`src/rtl/mips16_loader.sv`:
```
// Host-to-Mips16 program loader: streams instruction words into the core, pulses its PC
// reset, then collects core results until a sentinel value or a cycle limit ends the session.
module mips16_loader #(
  parameter int          ADDR_W   = 8,
  parameter logic [15:0] SENTINEL = 16'h04D2,
  parameter int          TIMEOUT  = 1024
) (
  input  logic              clk,
  input  logic              reset,
  input  logic              start,
  input  logic              prog_valid,
  input  logic [15:0]       prog_data,
  input  logic              prog_last,
  output logic              prog_ready,
  output logic [15:0]       core_din,
  output logic              core_wen,
  output logic              core_pc_reset,
  output logic              core_rd_en,
  input  logic [15:0]       core_dout,
  output logic              res_valid,
  output logic [15:0]       res_data,
  output logic              busy,
  output logic              done,
  output logic              timeout,
  output logic [ADDR_W:0]   word_count
);

  localparam int              CAPACITY = 1 << ADDR_W;
  localparam logic [ADDR_W:0] WC_LAST  = (ADDR_W+1)'(CAPACITY - 1);
  localparam logic [15:0]     RD_LAST  = 16'(TIMEOUT - 1);

  typedef enum logic [2:0] {IDLE, LOAD, PCRST, SETTLE, READ, DONE} state_t;

  state_t      state, state_next;
  logic [15:0] rd_cnt;
  logic        xfer;
  logic        launch;
  logic        is_sentinel;
  logic        rd_limit;

  assign xfer        = prog_valid && (state == LOAD);
  assign launch      = start && ((state == IDLE) || (state == DONE));
  assign is_sentinel = (core_dout == SENTINEL);
  assign rd_limit    = (rd_cnt == RD_LAST);

  always_ff @(posedge clk or negedge reset) begin
    if (!reset) state <= IDLE;
    else        state <= state_next;
  end

  always_comb begin
    state_next = state;
    case (state)
      IDLE, DONE: if (start) state_next = LOAD;
      // prog_last and a full memory collapse into the same single move to PCRST
      LOAD:       if (xfer && (prog_last || word_count == WC_LAST)) state_next = PCRST;
      PCRST:      state_next = SETTLE;
      SETTLE:     state_next = READ;
      READ:       if (is_sentinel || rd_limit) state_next = DONE;
      default:    state_next = IDLE;
    endcase
  end

  assign prog_ready    = (state == LOAD);
  assign core_pc_reset = (state == PCRST);
  assign core_rd_en    = (state == READ);
  assign busy          = (state == LOAD) || (state == PCRST) || (state == SETTLE) || (state == READ);
  assign done          = (state == DONE);

  always_ff @(posedge clk or negedge reset) begin
    if (!reset) begin
      core_din   <= '0;
      core_wen   <= 1'b0;
      word_count <= '0;
      rd_cnt     <= '0;
      res_valid  <= 1'b0;
      res_data   <= '0;
      timeout    <= 1'b0;
    end else begin
      core_wen  <= xfer;
      res_valid <= 1'b0;
      if (launch) begin
        word_count <= '0;
        rd_cnt     <= '0;
        timeout    <= 1'b0;
      end
      if (xfer) begin
        core_din   <= prog_data;
        word_count <= word_count + 1'b1;
      end
      // a sentinel on the last allowed cycle still counts as a clean stop
      if (state == READ) begin
        rd_cnt <= rd_cnt + 16'd1;
        if (!is_sentinel) begin
          res_valid <= 1'b1;
          res_data  <= core_dout;
          if (rd_limit) timeout <= 1'b1;
        end
      end
    end
  end

endmodule

```
`config.mk`:
```
export PLATFORM = ihp-sg13g2
export DESIGN_NAME = mips16_loader
export DESIGN_NICKNAME = d
export VERILOG_FILES = /design/src/rtl/mips16_loader.sv
export SDC_FILE = /design/constraint.sdc
export NUM_CORES = 1
export LEC_CHECK = 0
export BUFFER_PORTS_ARGS = -buffer_cell sg13g2_buf_2
export CAP_MARGIN = 20
export CORE_ASPECT_RATIO = 1.4
export CORE_UTILIZATION = 45
export DETAILED_ROUTE_END_ITERATION = 8
export PLACE_DENSITY = 0.73
export SETUP_SLACK_MARGIN = 0.1
export SLEW_MARGIN = 20
export SYNTH_ARGS = -nofsm -noshare
export SYNTH_HDL_FRONTEND = slang
export SYNTH_SLANG_ARGS = --single-unit
```
`constraint.sdc`:
```
create_clock -name clk -period 1.7 [get_ports clk]
set_input_delay 0.17 -clock clk [delete_from_list [all_inputs] [get_ports clk]]
set_output_delay 0.17 -clock clk [all_outputs]
set_load 0.01 [all_outputs]
```
== Yosys cells after proc, flatten, opt, wreduce, memory -nomap -nowiden ==
Index checks and enable logic that the tools add are counted.
Storage, ports and cells
  flip-flop bits (word level): 63
  input port bits: 37
  logic and storage cells: 51
Cells by class
  add/sub/neg operators: 2
  equal/unequal tests: 11
  mux-type cells: 14
  bitwise operators: 1
  reduce and logical (&&, ||, !) cells: 15
Operators with widths (count)
  two-way mux 16 bit: 2
  two-way mux 9 bit: 2
  adder 16 x 1 -> 16 bit (second input constant): 1
  equality test 16 x 10 -> 1 bit (second input constant): 1
  equality test 16 x 11 -> 1 bit (second input constant): 1
  one-hot mux 3 bit (5 select lines): 1
  adder 9 x 1 -> 9 bit (second input constant): 1
  equality test 9 x 8 -> 1 bit (second input constant): 1
  two-way mux 3 bit: 3
  equality test 3 x 2 -> 1 bit (second input constant): 2
  equality test 3 bit (second input constant): 2
  logical OR 1 bit: 6
  two-way mux 1 bit: 6
  != test 2 x 1 -> 1 bit (second input constant): 2
  nonzero test 2 bit: 2
  equality test 3 x 1 -> 1 bit (second input constant): 1
  logical AND 1 bit: 3
  logical NOT 3 bit: 1
  AND reduction 3 bit: 1
  != test 2 bit (second input constant): 1
  AND reduction 2 bit: 1
  OR reduction 2 bit: 1
  inverter 1 bit: 1

== Longest topological paths before layout ==
Gate-level depths: netlist of the first run.
  word-level depth: 7
  mapped depth: 8
  mapped depth without buffers: 5

== Least setup slack after synthesis of the first run ==
Ideal clock, no wire load.
  kind: register to register
  start point: register rd_cnt[0]
  end point: register rd_cnt[13]
  arrival: 1.023 ns
  data required time: 1.573 ns
  path slack: 0.550 ns
  stages on the path, launching flop included: 5
  path buffers: 0
  clock period less this slack: 1.150 ns
  cell sequence: dfrbpq_1 nand4_1 or4_1 or4_1 o21ai_1
On the way
  cells in the longest elaborated chain, start to end: 2
Ends and longest elaborated chain
  start: declaration: line 35  | logic [15:0] rd_cnt;
  start signal: assignment: line 93  | rd_cnt <= rd_cnt + 16'd1;
  adder 16 x 1 -> 16 bit: line 93
  two-way mux 16 bit: line 92  | if (state == READ) begin
Every way passes these cells.
A chain may end at the register's enable or synchronous reset.

== Worst setup path in the final report of the first run ==
  start point: register state[2]
  end point: output core_rd_en
On the way
  cells in the longest elaborated chain, start to end: 1
Ends and longest elaborated chain
  start: declaration: line 34  | state_t state, state_next;
  start signal: assignment: line 48  | else state <= state_next;
  equality test 3 bit: line 66  | assign core_rd_en = (state == READ);
  end: declaration: line 18  | output logic core_rd_en,
Every way passes these cells.

==> impl_metrics.csv, run 1 <==
group,metric,value,unit
pwr,power.sequential.fraction,53.6,%
timing,max_fanout_violation_count,1,
pwr,power_frac_clock,20.0,%
route,routed-wl-metal3,4030,µm
global_routing,grt_remaining_overflow,0,
pwr,combinational_share_of_power,26.5,%
pwr,ir_worst_vdd,4780,µV
timing,finalHoldViolations,0,
pwr,power_density_over_cell_area,814,nW/µm²
timing,final.hold.worst_slack,29.9,ps
synth,syn_area,5570,µm²
floorplanning,tapcell.inserted,0,
flow_run,cap_violations,0,
outcome,status,"finished with violations",
route,drc,0,
synth,synth-compound-area-share,8.46,%
placed_design,numPortBuffers,85,
synth,synth_cell_types,32,
pwr,power.static_leakage,370,nW
clocking,tritoncts.num_buffers,17,
clocking,insertion_delay,330,ps
timing,relSlewSlack,84.9,%
floorplanning,dieWidth,129,µm
global_routing,grtUsagemetal4,0.126,%
route,routedLengthmetal2,6700,µm
synth,synth-xor-area-share,1.04,%
critical_path,worst_setup_path_end_kind,"output port",
timing,setup-tns-final,0,ps
route,post_route_antenna_net_violation_count,0,
finish,postLayoutCoreUtil,56.5,%
synth,synthesis.instances,280,
placed_design,hpwlAfterDp,8870,µm
route,drt-initial-drc-count,163,
clocking,cts_setup_buffers,0,
critical_path,cp_cell_sequence,"nor2b_2, nand2b_2, inv_2, buf_2, buf_2",
critical_path,worst-endpoint-arrival,1230,ps
floorplanning,coreArea,12000,µm²
clocking,cts_hold_repair.buffers,0,
finish,stdcell_area,6790,µm²
critical_path,crit_fanout,8,
clocking,cells_resized_by_post_cts_repair,0,
global_routing,groute.layer.metal2.usage,20.8,%
clocking,clock_sink_count,63,
clocking,htree_num_levels,4,
pwr,swShare,24.2,%
synth,yosys.area_share.simple,17.8,%
synth,mapped_avg_cell_area,19.9,µm²
critical_path,cpMostUsedCell,"buf_2",
floorplanning,design.die.area,21500,µm²
placed_design,placed_area,6390,µm²
critical_path,crit_path_category,"register to output port",
global_routing,grt_first_pass_wirelength,17300,µm
placed_design,globalplace.congestion,0.458,
clocking,maximum_clock_insertion_buffer_count,2,
timing,final_cycle_share,82.3,%
clocking,cts.root.buffer_cell,"buf_4",
route,drt_pass1_iterations,4,
finish,finalNetCount,438,
critical_path,cpLargestDelayFamily,"buffers and inverters",
critical_path,cp_slowest_stage_delay,240,ps
timing,maxClockFrequency,0.715,GHz
finish,areaGrowthSynthToFinish,21.9,%
global_routing,number_of_antenna_violations_at_the_first_check_in_global_routing,0,
finish,antennaDiodeCount,0,
pwr,int_power,4.19,mW
route,wl_metal4,321,µm
synth,yosysWarnings,1,
critical_path,critical_path.slowest_cell,"dfrbpq_1",
timing,timing_max_transition_violations_final,0,
timing,grt_setup_unrepaired,"no",
floorplanning,top_level_pins,86,
route,via_per_inst,6.29,
floorplanning,die_h,167,µm
synth,seq_area_frac_synth,55.4,%
global_routing,global_route.usage.metal3,9.52,%
synth,synthMuxAreaShare,12.4,%
floorplanning,initial_cell_density_of_the_core,46.3,%
outcome,failed_checks,"max-fanout violations",
critical_path,crit_required,1530,ps
pwr,switching_power,1.34,mW
timing,finalWorstPathRequiredPeriod,1400,ps
global_routing,first_global_vias,2578,
global_routing,grt_max_degree,17,
route,drt_wl_total,11100,µm
timing,setup-violations-final,0,
floorplanning,placement_rows,34,
finish,share_of_cells_above_drive_strength_1,27.8,%
route,via_count,2516,
clocking,clk_pin_slew,30,ps
timing,clock-skew-final,2.36,ps
synth,synthesis.nets,317,
critical_path,startpoint_class_of_the_critical_path,"register",
global_routing,busiest_grt_layer,"Metal2",
timing,postLayoutSetupSlackWorst,300,ps
timing,tightestPinTransition,378,ps
critical_path,worstPathBufferInverterCount,3,
synth,postSynthRegisterBits,63,
route,post_drt_wl_per_cell,27.6,µm
synth,combinational_family_with_the_most_area_after_synthesis,"simple AND/OR/NAND/NOR gates",
clocking,tritoncts_clock_tree,"done",
synth,synth_ff_type,"dfrbpq_1",
global_routing,globalRouteTotalUtil,7.34,%
min_path,hold_path_class,"input pin to register",
placed_design,detailedPlace.worstSlack,327,ps
==> cells by family (layout without fill, tap and decap cells) <==
group,after synthesis,after routing
buffers and inverters,32,152
DFF,63,63
muxes,38,38
xor gates and xnor gates,4,4
AOI/OAI and AO/OA,43,43
and+or+nand+nor,100,100
==> sequential cells by signal (all words and copies together), names as in the netlist <==
name,count
core_din,16
rd_cnt,16
res_data,16
word_count,9
state,3
core_wen,1
res_valid,1
timeout,1
==> metal layers <==
layer	vias to the layer above	share of wire, %
Metal2	1154	61
Metal3	53	36
Metal5	-	0
Metal1	1309	-
Metal4	0	2.9
==> stage by stage <==
step,instances,total power [mW]
final,400,5.53
after global routing,400,5.81
after CTS,400,5.58
after detailed placement,382,4.45
after global placement,382,4.41
after floorplan,280,3.86
==> area by class of cell <==
cell class | count | area, µm²
Clock buffer | 17 | 392
Clock inverter | 1 | 5.44
Fill cell | 640 | 5230
Timing Repair Buffer | 116 | 998
Multi-Input combinational cell | 185 | 2210
Sequential cell | 63 | 3090
Inverter | 18 | 102
==> power by group through the flow <==
| stage | sequential, mW | clock (mW) | combinational, mW |
|---|---|---|---|
| 2_1_floorplan | 3.01 | 0 | 0.851 |
| 3_3_place_gp | 2.97 | 0 | 1.44 |
| 3_5_place_dp | 2.98 | 0 | 1.47 |
| 4_1_cts | 2.97 | 1.13 | 1.48 |
| 5_1_grt | 3.01 | 1.20 | 1.61 |
| 6_report | 2.96 | 1.10 | 1.46 |
==> Yosys cell counts, types with 3 or more instances <==
library cell  count  area, µm²
a21o_1            9        114
a21oi_1           8       72.6
a221oi_1          8        116
a22oi_1           3       32.5
and2_1            5       45.4
and4_1            3       43.5
buf_1             7       50.8
buf_4             3       43.5
buf_8             3       70.8
dfrbpq_1         63       3090
inv_1            17       92.5
mux2_1           38        689
nand2_1          14        102
nand2b_1         11       99.8
nand3_1          15        136
nand4_1          13        142
nor2_1            6       43.5
nor3_1           15        136
nor4_1            5       54.4
nor4_2            3       65.3
o21ai_1          15        136
==> placed cells by master (no fill, tap or decap), drive strengths merged <==
cell	count
a21o	9
a21oi	8
a221oi	8
a22oi	3
and2	5
and4	3
buf	133
dfrbpq	63
inv	19
mux2	38
nand2	14
nand2b	12
nand3	15
nand3b	2
nand4	13
nor2	6
nor2b	2
nor3	16
nor4	8
o21ai	15
or2	2
or4	2
xnor2	2
xor2	2
==> worst paths after layout <==
path | start | to | slack, ps | depth (start not counted)
hold reg to reg | timeout | timeout | 310 | 2
min in group asynchronous | reset | rd_cnt[3] | 90 | 1
max in group asynchronous | reset | core_din[13] | 1070 | 3
setup reg to reg | state[0] | word_count[5] | 310 | 5
hold / removal | prog_data[9] | core_din[9] | 30 | 2
setup / recovery | state[2] | core_rd_en | 300 | 5
(Power assumes the default switching activity.)
==> run 2, diff against run 1 <==
--- a/config.mk
+++ b/config.mk
@@ -10,7 +10,7 @@
 export CORE_ASPECT_RATIO = 1.4
 export CORE_UTILIZATION = 45
 export DETAILED_ROUTE_END_ITERATION = 8
-export PLACE_DENSITY = 0.73
+export PLACE_DENSITY = 0.76
 export SETUP_SLACK_MARGIN = 0.1
 export SLEW_MARGIN = 20
 export SYNTH_ARGS = -nofsm -noshare
==> constraint.sdc (replaced) <==
create_clock -name clk -period 1.14 [get_ports clk]
set_input_delay 0.114 -clock clk [delete_from_list [all_inputs] [get_ports clk]]
set_output_delay 0.114 -clock clk [all_outputs]
set_load 0.01 [all_outputs]
==> run 2 against run 1 <==
- the flow still finishes with violations (max-fanout violations)
- clock power rose by 68%
- critical path type is now input pin to register
- die area did not move
- routed wire length rose by 23%
- flip-flop and latch count did not move
- sequential power rose by 49%
- critical endpoint is now state[0]
==> impl_metrics.csv, run 2 (synthesis gave the netlist of run 1 again) <==
group,metric,value,unit
placed_design,numPortBuffers,85,
critical_path,startpoint_class_of_the_critical_path,"input pin",
global_routing,grt_remaining_overflow,0,
clocking,clock_sink_count,63,
finish,share_of_cells_above_drive_strength_1,32.7,%
clocking,htree_num_levels,4,
finish,largest_registers,"core_din: 16 flops, rd_cnt: 16 flops, res_data: 16 flops",
timing,final.hold.worst_slack,35.2,ps
floorplanning,tapcell.inserted,0,
route,via_per_inst,6.01,
timing,finalHoldViolations,0,
placed_design,globalplace.congestion,0.463,
outcome,failed_checks,"max-fanout violations",
critical_path,worstPathBufferInverterCount,4,
timing,relSlewSlack,90.5,%
finish,finalNetCount,526,
min_path,hold_path_class,"input pin to asynchronous set/reset pin",
route,via_count,3019,
critical_path,cpLargestDelayFamily,"buffers and inverters",
flow_run,cap_violations,0,
floorplanning,placement_rows,34,
finish,layout.cells.most_common,"buf_2",
placed_design,hpwlAfterDp,9000,µm
route,post_route_antenna_net_violation_count,0,
critical_path,cp_cell_sequence,"dlygate4sd3_1, buf_2, nand2_1, nor4_2, a21o_1, buf_2, inv_1, a221oi_1",
route,post_drt_wl_per_cell,27.0,µm
finish,top_library_cells_by_usage_in_the_layout_fill_and_taps_aside,"buf_2, buf_1, dfrbpq_1",
timing,clock-skew-final,4.58,ps
critical_path,crit_required,1330,ps
floorplanning,top_level_pins,86,
global_routing,globalRouteTotalUtil,8.41,%
critical_path,cpMostUsedCell,"buf_2",
critical_path,cp_slowest_stage_delay,360,ps
pwr,ir_worst_vdd,7750,µV
clocking,insertion_delay,330,ps
finish,antennaDiodeCount,0,
critical_path,worst_setup_path_end_kind,"register",
route,drt_wl_total,13600,µm
floorplanning,dieWidth,129,µm
global_routing,number_of_antenna_violations_at_the_first_check_in_global_routing,0,
clocking,clk_pin_slew,30,ps
critical_path,critical_path.slowest_cell,"dlygate4sd3_1",
timing,timing_max_transition_violations_final,0,
critical_path,crit_path_category,"input pin to register",
global_routing,first_global_vias,2812,
critical_path,worst-endpoint-arrival,1280,ps
finish,stdcell_area,8180,µm²
timing,finalWorstPathRequiredPeriod,1090,ps
global_routing,grt_first_pass_wirelength,19700,µm
timing,setup-tns-final,0,ps
finish,areaGrowthSynthToFinish,46.7,%
timing,tightestPinTransition,239,ps
finish,postLayoutCoreUtil,68.0,%
timing,setup-violations-final,0,
clocking,tritoncts.num_buffers,17,
clocking,maximum_clock_insertion_buffer_count,2,
outcome,status,"finished with violations",
pwr,power.static_leakage,322,nW
timing,final_cycle_share,95.8,%
global_routing,grt_max_degree,17,
clocking,cts.root.buffer_cell,"buf_4",
floorplanning,coreArea,12000,µm²
pwr,power_density_over_cell_area,1120,nW/µm²
critical_path,crit_fanout,3,
placed_design,placed_area,6640,µm²
floorplanning,initial_cell_density_of_the_core,46.3,%
route,drt-initial-drc-count,171,
floorplanning,design.die.area,21500,µm²
timing,max_fanout_violation_count,1,
pwr,total_power,9.17,mW
route,drc,0,
route,drt_pass1_iterations,4,
timing,grt_setup_unrepaired,"yes",
clocking,tritoncts_clock_tree,"done",
timing,maxClockFrequency,0.915,GHz
floorplanning,die_h,167,µm
[run 2: cell types whose count changed in the layout (fill, tap and decap cells not counted), sizes merged]
cell / previous run / this run
dlygate4sd3: 0 / 32
buf: 133 / 203
[run 2: final cells by class]
cell class / instances / area, µm²
multi-input combinational: 185 / 2240
clock buffer: 31 / 494
sequential: 63 / 3110
clock inverter: 1 / 5.44
inverter: 18 / 105
fill: 512 / 3850
timing repair buffer: 204 / 2220
[run 2: layer usage]
layer,GRT usage (%),up-vias,routed length (µm)
Metal5,0,-,0
Metal3,10.2,130,4680
Metal1,-,1504,-
Metal4,0.335,0,861
Metal2,24.4,1385,8040
[run 2: where the power goes]
group | internal [mW] | switching, mW
Combinational | 1.62 | 1.30
Clock | 1.20 | 0.654
Sequential | 4.09 | 0.310
[run 2: through the flow]
| stage | setup slack, ps | cells |
|---|---|---|
| floorplan | 14.4 | 280 |
| global placement | 62.5 | 402 |
| detailed placement | 46.7 | 402 |
| CTS | 72.8 | 481 |
| global route | -14.9 | 502 |
| finish | 47.5 | 502 |
[run 2: final timing paths]
path | startpoint | to | slack, ps | cells after the start
setup / recovery | core_dout[6] | state[0] | 50 | 8
hold / removal | reset | rd_cnt[11] | 40 | 1
setup reg to reg | state[2] | word_count[2] | 70 | 6
hold reg to reg | timeout | timeout | 290 | 2
max in group asynchronous | reset | core_din[8] | 680 | 3
min in group clk | prog_valid | word_count[0] | 50 | 4
[run 2: timing repair]
action	4_1_cts	5_1_grt
hold buffers	32	0
endpoints found under the hold margin	32	0
gates resized for setup	22	26
pin swaps	6	12
endpoints found under the setup margin	25	52
setup buffers	15	21
==> run 3, diff against run 2 <==
--- a/config.mk
+++ b/config.mk
@@ -10,7 +10,7 @@
 export CORE_ASPECT_RATIO = 1.4
 export CORE_UTILIZATION = 45
 export DETAILED_ROUTE_END_ITERATION = 8
-export PLACE_DENSITY = 0.76
+export PLACE_DENSITY_LB_ADDON = 0.3
 export SETUP_SLACK_MARGIN = 0.1
 export SLEW_MARGIN = 20
 export SYNTH_ARGS = -nofsm -noshare
==> run 3 against run 2 <==
- clock power about the same
- setup slack improved by 30 ps
- critical path depth decreased by 2
- largest cell class unchanged
- non-clock buffer count shrank 9
- highest routed layer is now Metal5
- the run still ends with max-fanout violations unresolved
- routed wire length fell by 4.7%
==> impl_metrics.csv, run 3 (synthesis gave the netlist of run 1 again) <==
group,metric,value,unit
finish,layout.cells.most_common,"buf_2",
floorplanning,top_level_pins,86,
placed_design,placed_cells,398,
timing,setup-violations-final,0,
timing,finalWorstPathRequiredPeriod,1060,ps
floorplanning,initial_cell_density_of_the_core,46.3,%
outcome,failed_checks,"max-fanout violations",
flow_run,cap_violations,0,
outcome,status,"finished with violations",
min_path,holdPathStages,4,
route,drt-initial-drc-count,180,
placed_design,globalplace.congestion,0.470,
floorplanning,die_h,167,µm
timing,final.hold.worst_slack,60.8,ps
floorplanning,dieWidth,129,µm
clocking,insertion_delay,330,ps
timing,max_fanout_violation_count,1,
clocking,tritoncts_clock_tree,"done",
clocking,tritoncts.num_buffers,17,
route,drc,0,
pwr,power_density_over_cell_area,1130,nW/µm²
global_routing,globalRouteTotalUtil,8.33,%
min_path,hold_path_startpoint,"start",
critical_path,timing.rr.end,"core_din[1]",
global_routing,number_of_antenna_violations_at_the_first_check_in_global_routing,0,
finish,finalNetCount,517,
clocking,cts.root.buffer_cell,"buf_4",
finish,layoutNonFillerInstCount,493,
route,drt_wl_total,12900,µm
critical_path,crit_path_category,"register to register",
route,via_count,2904,
floorplanning,tapcell.inserted,0,
route,post_drt_wl_per_cell,26.2,µm
pwr,power.static_leakage,319,nW
critical_path,startpoint_class_of_the_critical_path,"register",
critical_path,cp_cell_sequence,"nand2b_2, nand3b_1, inv_2, buf_8, buf_1, mux2_1",
finish,top_library_cells_by_usage_in_the_layout_fill_and_taps_aside,"buf_2, buf_1, dfrbpq_1",
global_routing,first_global_vias,2901,
critical_path,worstPathBufferInverterCount,3,
critical_path,crit_fanout,6,
clocking,clock_sink_count,63,
route,drt_pass1_iterations,5,
critical_path,worst_setup_path_end_kind,"register",
min_path,hold_path_class,"input pin to register",
timing,clock-skew-final,2.18,ps
clocking,maximum_clock_insertion_buffer_count,2,
finish,share_of_cells_above_drive_strength_1,32.7,%
floorplanning,placement_rows,34,
critical_path,flop_to_flop_setup_slack,80,ps
floorplanning,design.die.area,21500,µm²
critical_path,rr_worst_depth,6,
pwr,ir_worst_vdd,13200,µV
route,post_route_antenna_net_violation_count,0,
finish,largest_registers,"core_din: 16 flops, rd_cnt: 16 flops, res_data: 16 flops",
critical_path,worst-endpoint-arrival,1270,ps
timing,maxClockFrequency,0.941,GHz
placed_design,detailedPlace.worstSlack,22.5,ps
timing,finalHoldViolations,0,
placed_design,numPortBuffers,85,
critical_path,cp_slowest_stage_delay,190,ps
finish,areaGrowthSynthToFinish,45.6,%
timing,setup-tns-final,0,ps
critical_path,cpLargestDelayFamily,"simple AND/OR/NAND/NOR gates",
clocking,htree_num_levels,4,
timing,final_cycle_share,93.2,%
global_routing,grt_remaining_overflow,0,
global_routing,grt_max_degree,17,
finish,antennaDiodeCount,0,
critical_path,critical_path.slowest_cell,"dfrbpq_2",
timing,timing_max_transition_violations_final,0,
timing,grt_setup_unrepaired,"yes",
timing,postLayoutSetupSlackWorst,77.8,ps
finish,postLayoutCoreUtil,67.5,%
critical_path,reg2reg_from,"state[2]",
placed_design,hpwlAfterDp,8810,µm
finish,layout.filler_cells,541,
clocking,clk_pin_slew,30,ps
critical_path,path_length_in_cells_of_the_critical_path,6,
route,via_per_inst,5.89,
timing,tightestPinTransition,226,ps
min_path,worst_hold_path_ep,"state[2]",
floorplanning,coreArea,12000,µm²
global_routing,grt_first_pass_wirelength,19600,µm
critical_path,crit_required,1350,ps
timing,relSlewSlack,91.0,%
-- run 3: per-layer routing --
metal	wire length, µm	vias to the layer above	GRT usage, %
Metal5	5	-	0
Metal4	437	2	0.126
Metal3	4810	76	10.6
Metal2	7680	1345	23.8
Metal1	-	1481	-
-- run 3: worst max-delay path by stage --
stage                        from       endpoint  slack, ps
finish                   state[2]    core_din[1]         80
global route             state[2]    res_data[9]         10
CTS                      state[2]    res_data[9]         70
detailed placement   core_dout[0]   res_data[14]         20
global placement    core_dout[11]    res_data[8]         50
floorplan                state[2]  word_count[7]         10
-- run 3: through the flow --
step	area, µm²	power (mW)
6_report	8110	9.14
3_5_place_dp	6620	6.80
2_1_floorplan	5590	5.77
4_1_cts	7810	8.89
3_3_place_gp	6620	6.73
5_1_grt	8110	9.58
-- run 3: where the power goes --
group	internal (mW)	switching, mW	total [mW]
Sequential	4.08	0.312	4.39
Combinational	1.62	1.28	2.90
Clock	1.20	0.653	1.85
-- run 3: repair_timing --
| item | CTS | global route |
|---|---|---|
| hold buffers | 31 | 2 |
| setup buffers | 15 | 15 |
| gates resized for setup | 17 | 24 |
| pin swaps | 4 | 10 |
| endpoints found under the hold margin | 31 | 6 |
| setup endpoints to repair | 32 | 57 |
-- run 3: area by class of cell --
class / count / area [µm²] / area share, %
Clock buffer: 31 / 494 / 6.08
Clock inverter: 1 / 5.44 / 0.0671
Inverter: 18 / 105 / 1.30
Multi-Input combinational cell: 185 / 2250 / 27.7
Sequential cell: 63 / 3100 / 38.2
Timing Repair Buffer: 195 / 2160 / 26.6
-- run 3: tightest hold or removal path: stages --
cell and delay [ps]:
buf_2 90, nand2_1 60, nand3_1 50, o21ai_1 40
